--- src/rtl/seq_alu.sv ---
// Handshaked, width-parametrised ALU with a restoring divider.
// Results and status flags are registered and held until the consumer takes them.
module seq_alu #(
  parameter int WIDTH = 16,
  localparam int SHW = $clog2(WIDTH)
) (
  input  logic             clk,
  input  logic             rst,
  input  logic             in_valid,
  output logic             in_ready,
  input  logic [WIDTH-1:0] a,
  input  logic [WIDTH-1:0] b,
  input  logic [3:0]       alu_fun,
  output logic             out_valid,
  input  logic             out_ready,
  output logic [WIDTH-1:0] alu_out,
  output logic             arith_flag,
  output logic             logic_flag,
  output logic             cmp_flag,
  output logic             shift_flag,
  output logic             carry_flag,
  output logic             div_zero
);

  localparam int CNT_W = SHW + 1;

  typedef enum logic [1:0] {S_IDLE, S_DIV, S_DONE} state_e;

  state_e             state_q, state_d;
  logic [WIDTH-1:0]   dvd_q, dvd_d;
  logic [WIDTH-1:0]   dvs_q, dvs_d;
  logic [WIDTH-1:0]   rem_q, rem_d;
  logic [CNT_W-1:0]   cnt_q, cnt_d;
  logic [WIDTH-1:0]   res_q, res_d;
  logic               arith_q, arith_d;
  logic               logic_q, logic_d;
  logic               cmp_q, cmp_d;
  logic               shift_q, shift_d;
  logic               carry_q, carry_d;
  logic               dz_q, dz_d;

  logic [SHW-1:0]     shamt;
  logic [WIDTH:0]     sum_ext;
  logic [WIDTH:0]     diff_ext;
  logic [2*WIDTH-1:0] prod;
  logic [WIDTH-1:0]   op_res;
  logic               op_carry;
  logic               op_dz;

  assign shamt = b[SHW-1:0];

  always_comb begin
    sum_ext  = {1'b0, a} + {1'b0, b};
    diff_ext = {1'b0, a} - {1'b0, b};
    prod     = {{WIDTH{1'b0}}, a} * {{WIDTH{1'b0}}, b};
    op_res   = '0;
    op_carry = 1'b0;
    op_dz    = 1'b0;
    case (alu_fun)
      4'b0000: begin op_res = sum_ext[WIDTH-1:0];  op_carry = sum_ext[WIDTH];  end
      4'b0001: begin op_res = diff_ext[WIDTH-1:0]; op_carry = diff_ext[WIDTH]; end
      4'b0010: begin op_res = prod[WIDTH-1:0]; op_carry = |prod[2*WIDTH-1:WIDTH]; end
      // Only the divide-by-zero case is resolved here; b!=0 goes to the divider.
      4'b0011: begin op_res = '1; op_dz = (b == '0); end
      4'b0100: op_res = a & b;
      4'b0101: op_res = a | b;
      4'b0110: op_res = ~(a & b);
      4'b0111: op_res = ~(a | b);
      4'b1000: op_res = a ^ b;
      4'b1001: op_res = ~(a ^ b);
      4'b1010: op_res = (a == b) ? WIDTH'(1) : '0;
      4'b1011: op_res = (a > b)  ? WIDTH'(2) : '0;
      4'b1100: op_res = (a < b)  ? WIDTH'(3) : '0;
      4'b1101: op_res = a >> shamt;
      4'b1110: op_res = a << shamt;
      4'b1111: op_res = $signed(a) >>> shamt;
      default: op_res = '0;
    endcase
  end

  // One restoring step: shift in the next dividend bit, subtract if it fits.
  logic [WIDTH:0]   rem_sh, rem_sub;
  logic             q_bit;
  logic [WIDTH-1:0] rem_nxt, dvd_nxt;

  always_comb begin
    rem_sh  = {rem_q, dvd_q[WIDTH-1]};
    rem_sub = rem_sh - {1'b0, dvs_q};
    q_bit   = ~rem_sub[WIDTH];
    rem_nxt = q_bit ? rem_sub[WIDTH-1:0] : rem_sh[WIDTH-1:0];
    dvd_nxt = {dvd_q[WIDTH-2:0], q_bit};
  end

  always_comb begin
    state_d = state_q;
    dvd_d   = dvd_q;
    dvs_d   = dvs_q;
    rem_d   = rem_q;
    cnt_d   = cnt_q;
    res_d   = res_q;
    arith_d = arith_q;
    logic_d = logic_q;
    cmp_d   = cmp_q;
    shift_d = shift_q;
    carry_d = carry_q;
    dz_d    = dz_q;
    case (state_q)
      S_IDLE: begin
        if (in_valid) begin
          if (alu_fun == 4'b0011 && b != '0) begin
            dvd_d   = a;
            dvs_d   = b;
            rem_d   = '0;
            cnt_d   = CNT_W'(WIDTH);
            state_d = S_DIV;
          end else begin
            res_d   = op_res;
            carry_d = op_carry;
            dz_d    = op_dz;
            arith_d = (alu_fun <= 4'd3);
            logic_d = (alu_fun >= 4'd4)  && (alu_fun <= 4'd9);
            cmp_d   = (alu_fun >= 4'd10) && (alu_fun <= 4'd12);
            shift_d = (alu_fun >= 4'd13);
            state_d = S_DONE;
          end
        end
      end
      S_DIV: begin
        dvd_d = dvd_nxt;
        rem_d = rem_nxt;
        cnt_d = cnt_q - 1'b1;
        // The final iteration registers its quotient directly so the result
        // lands WIDTH cycles after the non-divide latency.
        if (cnt_q == CNT_W'(1)) begin
          res_d   = dvd_nxt;
          arith_d = 1'b1;
          logic_d = 1'b0;
          cmp_d   = 1'b0;
          shift_d = 1'b0;
          carry_d = 1'b0;
          dz_d    = 1'b0;
          state_d = S_DONE;
        end
      end
      S_DONE: begin
        if (out_ready) state_d = S_IDLE;
      end
      default: state_d = S_IDLE;
    endcase
  end

  always_ff @(posedge clk) begin
    if (rst) begin
      state_q <= S_IDLE;
      dvd_q   <= '0;
      dvs_q   <= '0;
      rem_q   <= '0;
      cnt_q   <= '0;
      res_q   <= '0;
      arith_q <= 1'b0;
      logic_q <= 1'b0;
      cmp_q   <= 1'b0;
      shift_q <= 1'b0;
      carry_q <= 1'b0;
      dz_q    <= 1'b0;
    end else begin
      state_q <= state_d;
      dvd_q   <= dvd_d;
      dvs_q   <= dvs_d;
      rem_q   <= rem_d;
      cnt_q   <= cnt_d;
      res_q   <= res_d;
      arith_q <= arith_d;
      logic_q <= logic_d;
      cmp_q   <= cmp_d;
      shift_q <= shift_d;
      carry_q <= carry_d;
      dz_q    <= dz_d;
    end
  end

  assign in_ready   = (state_q == S_IDLE);
  assign out_valid  = (state_q == S_DONE);
  assign alu_out    = res_q;
  assign arith_flag = arith_q;
  assign logic_flag = logic_q;
  assign cmp_flag   = cmp_q;
  assign shift_flag = shift_q;
  assign carry_flag = carry_q;
  assign div_zero   = dz_q;

endmodule

--- config.mk ---
export PLATFORM = ihp-sg13g2
export DESIGN_NAME = seq_alu
export DESIGN_NICKNAME = d
export VERILOG_FILES = /design/src/rtl/seq_alu.sv
export SDC_FILE = /design/constraint.sdc
export NUM_CORES = 1
export LEC_CHECK = 0
export BUFFER_PORTS_ARGS = -buffer_cell sg13g2_buf_2
export CAP_MARGIN = 10
export CORE_UTILIZATION = 44
export DETAILED_ROUTE_END_ITERATION = 12
export PLACE_DENSITY = 0.59
export SLEW_MARGIN = 15
export SYNTH_ARGS = -nofsm -noshare
export SYNTH_HDL_FRONTEND = slang
export SYNTH_SLANG_ARGS = --single-unit
--- constraint.sdc ---
create_clock -name clk -period 4.75 [get_ports clk]
set_input_delay 1.425 -clock clk [delete_from_list [all_inputs] [get_ports clk]]
set_output_delay 1.425 -clock clk [all_outputs]
set_load 0.005 [all_outputs]
Yosys cells after proc, flatten, opt, wreduce, memory -nomap -nowiden
Index checks and enable logic that the tools add are counted.
Word-level totals
  RAM bits: 0
  logic and storage cells: 117
  memories: 0
  output and inout port bits: 24
  memory bits (read-only): 0
  bits in latches: 0
  register bits: 77
Operators by class
  shift operators: 3
  add/sub/neg operators: 4
  order comparisons: 8
  $mul: 1
  mux-type cells: 45
  equal/unequal tests: 24
  reduce and logical (&&, ||, !) cells: 13
  divide/modulo/power cells: 0
  bitwise gates (word level): 7
Operator list (number)
  $pmux 16 s16: 1
  $mux 16: 8
  $pmux 16 s2: 3
  $not 16->16: 3
  $eq 4x4->1 const B: 8
  $mul 16x16->32: 1
  $add 16x16->17: 1
  $sub 16x16->17: 1
  $sub 17x16->17: 1
  $and 16x16->16: 1
  $eq 16x16->1: 1
  $eq 4x3->1 const B: 4
  $gt 16x16->1: 1
  $logic_not 16->1: 1
  $lt 16x16->1: 1
  $mux 1: 16
  $or 16x16->16: 1
  $reduce_bool 16->1: 1
  $reduce_or 16->1: 1
  $shl 16x4->16: 1
  $shr 16x4->16: 1
  $sshr 16x4->16: 1
  $xor 16x16->16: 1
  $mux 2: 6
  other kinds (24): 40

Longest topological paths before layout
Gate-level depths: netlist of run 1.
  word-level depth: 6
  depth in mapped cells: 31

Worst setup path before layout of run 1
OpenSTA, ideal clock, no wires.
  kind: input-to-reg
  start point: in a[0]
  end point: reg carry_q, in the netlist carry_flag
  stages: 29
  arrival time: 4610 ps
  path buffers: 6
  library setup time: 135 ps
  path slack: 5 ps
  cell sequence: buf_8 > and2_1 > buf_8 > and3_1 > buf_2 > xnor2_1 > xnor2_1 > xor2_1 > xnor2_1 > xnor2_1 > or3_1 > buf_2 > nand2_2 > xnor2_1 > o21ai_1 > buf_2 > a221oi_1 > o21ai_1 > a21o_1 > a21o_2 > buf_8 > o21ai_1 > a21oi_2 > o21ai_1 > mux2_1 > a21oi_2 > nor3_2 > nor4_2 > a221oi_1
Between the ends
  word-level cells in the longest chain between the ends: 6
  elaborated cells between the ends (all ways): 8
  those cells by class: 2 x add/sub; 1 x mul; 4 x mux; 1 x reduce/logical
Ends and longest elaborated chain
  from (decl): line 11  | input logic [WIDTH-1:0] a,
  $mul 16x16->32: line 55  | prod = {{WIDTH{1'b0}}, a} * {{WIDTH{1'b0}}, b};
  $reduce_or 16->1: line 62  | 4'b0010: begin op_res = prod[WIDTH-1:0]; op_carry = |prod[2*WIDTH-1:WIDTH]; end
  $pmux 1 s3 (*): line 59  | case (alu_fun)
  $mux 1 (*): line 110  | if (alu_fun == 4'b0011 && b != '0) begin
  $mux 1 (*): line 109  | if (in_valid) begin
  $pmux 1 s2 (*): line 107  | case (state_q)
  to (signal assigned): line 177  | carry_q <= carry_d;
  to (decl): line 39  | logic carry_q, carry_d;
Every way passes the cells marked *; elsewhere a longest branch is shown, timed or not. The select of a mux whose other input is x is not followed.
A chain may end at the register's enable or synchronous reset.

Worst setup path after layout of run 1
  start point: in a[3]
  end point: reg carry_q, in the netlist carry_flag
Same word-level chain as after synthesis.

==> impl_metrics.env, run 1 <==
export IMPL_cp_depth=31
export IMPL_grt_overflow=0
export IMPL_grt_max_degree=17
export IMPL_start_util_pct=44.5
export IMPL_seq_area_mm2=0.00377
export IMPL_dr_first_iter_drc_count=1945
export IMPL_die_h_um=329
export IMPL_ys_seq_area_share_pct=9.93
export IMPL_h_tree_depth=4
export IMPL_ys_types=39
export IMPL_cts_made_buffers=17
export IMPL_routedWlPerCell_um=22.6
export IMPL_syn_to_final_growth_pct=25.2
export IMPL_hold_depth=2
export IMPL_numClockSinks=77
export IMPL_grt_pass1_vias=25000
export IMPL_seqPwrFrac_pct=10.1
export IMPL_multi_input_area_mm2=0.0300
export IMPL_crit_slowest_cell="o21ai_1"
export IMPL_fill_cells=5113
export IMPL_row_count=77
export IMPL_run_status="finished, violations left"
export IMPL_cp_arrival_ns=4.82
export IMPL_taps=0
export IMPL_die_w_um=329
export IMPL_power_switching_uw=4230
export IMPL_ys_flop_type="dfrbpq_1"
export IMPL_peakVddDrop_uv=19500
export IMPL_drv_cap=0
export IMPL_ys_ff_latch=77
export IMPL_hold_start="logic_flag$_SDFFE_PP0P_"
export IMPL_fin_area_mm2=0.0475
export IMPL_drv_fanout=1
export IMPL_worstMarginPinSlew_ns=0.461
export IMPL_cpPeakStageDelay_ns=0.18
export IMPL_antenna_found_initial=0
export IMPL_critPathKind="input port to flop"
export IMPL_whs_ns=0.295
export IMPL_fin_skew_ns=0.0127
export IMPL_ys_warn_count=1
export IMPL_die_area_mm2=0.108
export IMPL_cts_tree="built"
export IMPL_intPower_uw=4830
export IMPL_clockBufferDepth=2
export IMPL_power_density_mw_per_mm2=191
export IMPL_min_path_type="flop to flop"
export IMPL_setup_worst_path_start="a[3]"
export IMPL_fin_util_pct=55.7
export IMPL_final_min_clock_period_ns=4.73
export IMPL_grt_pass1_wl_mm=157
export IMPL_pin_count=64
export IMPL_ctsRootBufferMaster="buf_16"
export IMPL_portBuffers=63
export IMPL_nNetsFinal=4568
export IMPL_synth_area_top_cells="xnor2_1, nand2_1, dfrbpq_1"
export IMPL_syn_inst=3436
export IMPL_clkTransAtPathRegs_ns=0.03
export IMPL_cp_num_buf_inv=9
export IMPL_pwr_share_comb_pct=81.8
export IMPL_rsz0062_at_grt="true"
export IMPL_syn_cell_area_mm2=0.0380
export IMPL_cp_data_required_time_ns=4.84
export IMPL_drive_above_1_share_pct=8.96
export IMPL_max_freq_ghz=0.211
export IMPL_diodes=0
export IMPL_post_place_ws_ns=-0.421
export IMPL_synth_largest_area_cell="xnor2_1"
export IMPL_clock_latency_ns=0.22
export IMPL_dr_pass1_iters=5
export IMPL_hold_viol_final=0
export IMPL_critical_path_startpoint_type="input port"
export IMPL_placed_area_mm2=0.0444
export IMPL_grtUsageTotal_pct=11.9
export IMPL_cp_top_family="compound AO/OA/AOI/OAI gates"
export IMPL_clkPwrFrac_pct=8.1
export IMPL_place_gp_congestion=0.543
export IMPL_routed_wirelength_mm=102
export IMPL_syn_avg_cell_area_um2=11.1
export IMPL_dpl_hpwl_mm=85.8
export IMPL_power_uw=9060
export IMPL_antenna_left=0
export IMPL_worst_slack_ns=0.0209
export IMPL_end_kind="flop"
export IMPL_worstRegToRegCells=24
export IMPL_slew_violations=0
export IMPL_routed_via_density=5.92
export IMPL_core_area_mm2=0.0854
export IMPL_drc_errors=0
export IMPL_vias=26800
export IMPL_maxSlewHeadroom_pct=81.6
export IMPL_cp_max_fo=6
export IMPL_violations="max-fanout violations"
export IMPL_setup_viol=0
export IMPL_cpMostUsedCell="o21ai_1"
export IMPL_p_leak_uw=2.60
export IMPL_min_period_over_period_pct=99.6
export IMPL_synth_top_area_share_pct=15.1
export IMPL_netSwitchingFraction_pct=46.7
export IMPL_r2r_start="rem_q[0]$_SDFFE_PP0P_"
## cell usage after synthesis (79+ instances only)
| master | number |
|---|---|
| xor2_1 | 131 |
| xnor2_1 | 395 |
| inv_1 | 109 |
| and2_1 | 94 |
| nand2b_1 | 79 |
| a22oi_1 | 94 |
| nand3_1 | 93 |
| buf_1 | 239 |
| nor2_1 | 268 |
| o21ai_1 | 334 |
| nand2_1 | 547 |
| a21oi_1 | 278 |
## repair_timing
| action | CTS | global route |
|---|---|---|
| endpoints found under the hold margin | 0 | 0 |
| pin swaps | 44 | 222 |
| gates resized for setup | 20 | 174 |
| setup buffers | 27 | 123 |
| setup endpoints to repair | 2 | 6 |
| hold buffers | 0 | 0 |
| gates cloned | 0 | 0 |
## worst min-delay path, delay by kind of cell, from the launching register on
| family | cells | cell delay (ns) |
|---|---|---|
| simple gates | 1 | 0.03 |
| flops | 1 | 0.17 |
| compound gates | 1 | 0.05 |
## final cells by class
type,instances,area share (%)
Multi-Input combinational cell,2884,63.1
Timing Repair Buffer,1361,24.9
Sequential cell,77,7.93
Clock buffer,17,1.62
Inverter,110,1.27
Tie cell,77,1.18
Clock inverter,3,0.0343
## cell usage in the layout (no fill, tap or decap), drive strengths merged, types with 65 or more instances in the layout
cell,synthesis,layout
dfrbpq,77,77
tiehi,1,77
nand2,554,554
nand2b,79,79
buf,364,1378
a221oi,74,74
a21oi,287,287
or2,77,77
nor2b,65,65
nor2,270,270
nand3,93,93
xor2,131,131
o21ai,334,334
inv,110,113
xnor2,395,395
a22oi,94,94
nor3,72,72
and2,94,94
## flip-flops by register name (all words and copies together) (netlist names)
signal	cells
arith_flag	1
div_zero	1
cmp_flag	1
carry_flag	1
logic_flag	1
dvs_q	16
alu_out	16
dvd_q	16
state_q	2
rem_q	16
shift_flag	1
cnt_q	5
## per-layer routing
| layer | routed length (um) | GRT usage, % |
|---|---|---|
| Metal5 | 139 | 0 |
| Metal2 | 50300 | 28.5 |
| Metal3 | 45000 | 19.2 |
| Metal4 | 6820 | 0.581 |
## final timing paths
kind                             endpoint  slack [ns]
setup / recovery  carry_flag$_SDFFE_PP0P_        0.02
hold / removal    logic_flag$_SDFFE_PP0P_        0.29
setup reg to reg    rem_q[8]$_SDFFE_PP0P_        0.68
hold reg to reg   logic_flag$_SDFFE_PP0P_        0.29
## cell families (layout without fill, tap and decap cells)
kind of cell	Yosys count	after routing	synth area share, %
simple gates	1462	1462	32.5
compound gates	844	844	22.3
xor+xnor	526	526	20.1
buf+inv	474	1491	12.1
flops	77	77	9.93
mux	52	52	3.01
other cells	1	77	0.0191
## power groups by stage
stage	clock (uW)	combinational (uW)	sequential, uW
after CTS	747	6870	917
after global placement	0	6520	924
final	735	7410	917
after floorplan	0	4630	922
after global routing	776	8120	919
after detailed placement	0	6730	924
## stage by stage
stage | instances | TNS, ns
2_1_floorplan | 3512 | 0
3_3_place_gp | 4359 | -0.752
3_5_place_dp | 4359 | -1.18
4_1_cts | 4406 | -0.00376
5_1_grt | 4529 | -0.465
6_report | 4529 | 0
(Power assumes the default switching activity.)
==> run 2: changes to the inputs <==
--- a/config.mk
+++ b/config.mk
@@ -5,11 +5,11 @@
 export SDC_FILE = /design/constraint.sdc
 export NUM_CORES = 1
 export LEC_CHECK = 0
-export BUFFER_PORTS_ARGS = -buffer_cell sg13g2_buf_2
 export CAP_MARGIN = 10
 export CORE_UTILIZATION = 44
 export DETAILED_ROUTE_END_ITERATION = 12
-export PLACE_DENSITY = 0.59
+export DONT_BUFFER_PORTS = 1
+export PLACE_DENSITY = 0.58
 export SLEW_MARGIN = 15
 export SYNTH_ARGS = -nofsm -noshare
 export SYNTH_HDL_FRONTEND = slang
==> run 2 against run 1 <==
Net effect: the run still ends with max-fanout violations unresolved; clock power is 0.7% higher; register-to-register slack gained 0.19 ns; clock skew down 0.0052 ns; critical path depth fell by 5; power down 12%; count of clock-buffer cells in the layout did not move; worst setup slack improved by 0.0026 ns; wire length fell by 6.8%; sequential power increased by 0.4%; via count is 11% lower; worst hold slack improved by 0.0098 ns; final area fell by 18%; highest routed layer unchanged.
==> impl_metrics.env, run 2 (synthesis gave the netlist of run 1 again) <==
export IMPL_h_tree_depth=4
export IMPL_critPathKind="input port to flop"
export IMPL_maxSlewHeadroom_pct=84.4
export IMPL_portBuffers=0
export IMPL_cp_num_buf_inv=3
export IMPL_grt_max_degree=67
export IMPL_worstMarginPinSlew_ns=0.392
export IMPL_drv_cap=0
export IMPL_dpl_hpwl_mm=71.5
export IMPL_metal2Wirelength_mm=47.1
export IMPL_grt_pass1_vias=22300
export IMPL_row_count=77
export IMPL_numClockSinks=77
export IMPL_clock_latency_ns=0.22
export IMPL_instances_no_fill=3665
export IMPL_cts_hold_buf=0
export IMPL_dr_pass1_iters=5
export IMPL_power_density_mw_per_mm2=203
export IMPL_vias=23700
export IMPL_worstRegToRegCells=24
export IMPL_antenna_left=0
export IMPL_run_status="finished, violations left"
export IMPL_grtUsageTotal_pct=11.3
export IMPL_violations="max-fanout violations"
export IMPL_routedWlPerCell_um=26.0
export IMPL_metal4WireLength_mm=5.52
export IMPL_die_area_mm2=0.108
export IMPL_final_common_cell="nand2_1"
export IMPL_diodes=0
export IMPL_pwr_share_comb_pct=79.1
export IMPL_layout_common_cells="nand2_1, buf_1, xnor2_1"
export IMPL_hold_viol_final=0
export IMPL_cp_arrival_ns=4.81
export IMPL_cp_depth=26
export IMPL_hold_depth=2
export IMPL_crit_slowest_cell="a221oi_1"
export IMPL_start_util_pct=44.5
export IMPL_ctsRootBufferMaster="buf_16"
export IMPL_final_min_clock_period_ns=4.73
export IMPL_power_uw=7940
export IMPL_min_period_over_period_pct=99.5
export IMPL_clkTransAtPathRegs_ns=0.03
export IMPL_slew_violations=0
export IMPL_grt_use_metal2_pct=27.4
export IMPL_cp_top_family="compound AO/OA/AOI/OAI gates"
export IMPL_antenna_found_initial=0
export IMPL_cpMostUsedCell="o21ai_1"
export IMPL_routed_wirelength_mm=95.3
export IMPL_netSwitchingFraction_pct=47.1
export IMPL_grt_busiest_layer="Metal2"
export IMPL_grt_overflow=0
export IMPL_taps=0
export IMPL_p_leak_uw=3.03
export IMPL_die_w_um=329
export IMPL_die_h_um=329
export IMPL_cpPeakStageDelay_ns=0.23
export IMPL_cts_made_buffers=17
export IMPL_fill_cells=5480
export IMPL_drc_errors=0
export IMPL_intPower_uw=4200
export IMPL_cp_data_required_time_ns=4.83
export IMPL_seqPwrFrac_pct=11.6
export IMPL_place_gp_congestion=0.488
export IMPL_rsz0062_at_grt="true"
export IMPL_end_kind="flop"
export IMPL_nNetsFinal=3704
export IMPL_max_freq_ghz=0.212
export IMPL_peakVddDrop_uv=7310
export IMPL_grt_pass1_wl_mm=148
export IMPL_critical_path_startpoint_type="input port"
export IMPL_dr_first_iter_drc_count=1570
export IMPL_cp_max_fo=32
export IMPL_syn_to_final_growth_pct=2.77
export IMPL_cts_tree="built"
export IMPL_wl_metal3_mm=42.6
export IMPL_dp_cells=3612
export IMPL_drive_above_1_share_pct=2.35
export IMPL_pin_count=64
export IMPL_power_switching_uw=3740
export IMPL_setup_viol=0
export IMPL_core_area_mm2=0.0854
export IMPL_grt_util_metal4_pct=0.389
export IMPL_clockBufferDepth=2
export IMPL_metal3_usage_pct=18.1
export IMPL_min_path_type="flop to flop"
export IMPL_drv_fanout=1
export IMPL_routed_via_density=6.48
export IMPL_clkPwrFrac_pct=9.3
export IMPL_fin_skew_ns=0.00746
## run 2: final cells by class
type | count | area [um2] | area share (%)
inverter | 110 | 601 | 1.54
tie | 77 | 559 | 1.43
multi-input combinational | 2884 | 29600 | 75.9
clock buffer | 17 | 771 | 1.98
sequential | 77 | 3770 | 9.67
timing repair buffer | 497 | 3680 | 9.44
clock inverter | 3 | 16.3 | 0.0418
## run 2: routing by layer
layer	part of all wire (%)	vias up
Metal1	-	12000
Metal4	5.8	12
Metal3	45	945
Metal2	49	10800
Metal5	0.070	-
## run 2: repair_timing
| item | in CTS | in global routing |
|---|---|---|
| pin swaps | 3 | 36 |
| setup buffers | 4 | 29 |
| endpoints found under the setup margin | 1 | 3 |
| resized for setup | 0 | 12 |
## run 2: worst min-delay path, stage by stage (launching register included)
cell and delay (ns):
dfrbpq_1 0.18, nand2_1 0.04, a21oi_1 0.05
## run 2: final timing paths
| kind | start | end | slack [ns] |
|---|---|---|---|
| min | dvs_q[8]$_SDFFE_PP0P_ | dvs_q[8]$_SDFFE_PP0P_ | 0.30 |
| max reg2reg | rem_q[0]$_SDFFE_PP0P_ | rem_q[5]$_SDFFE_PP0P_ | 0.87 |
| min reg2reg | dvs_q[8]$_SDFFE_PP0P_ | dvs_q[8]$_SDFFE_PP0P_ | 0.30 |
| max | a[10] | carry_flag$_SDFFE_PP0P_ | 0.02 |
## run 2: metrics by stage
| step | util, % | cell area [um2] | setup slack (ns) | TNS, ns | hold WS [ns] |
|---|---|---|---|---|---|
| finish | 45.7 | 39000 | 0.0235 | 0 | 0.305 |
| global route | 45.7 | 39000 | -0.290 | -0.307 | 0.327 |
| CTS | 45.4 | 38800 | 0.00120 | 0 | 0.308 |
| detailed placement | 44.4 | 37900 | -0.346 | -0.550 | 0.295 |
| global placement | 44.4 | 37900 | -0.156 | -0.156 | 0.293 |
| floorplan | - | 38500 | 0.00468 | 0 | 0.278 |
## run 2: power by group through the flow
stage               Clock (uW)  Combinational [uW]  Sequential [uW]
finish                     740                6280              921
global route               773                6930              923
CTS                        747                6120              922
detailed placement           0                6080              929
global placement             0                5950              928
floorplan                    0                4630              922
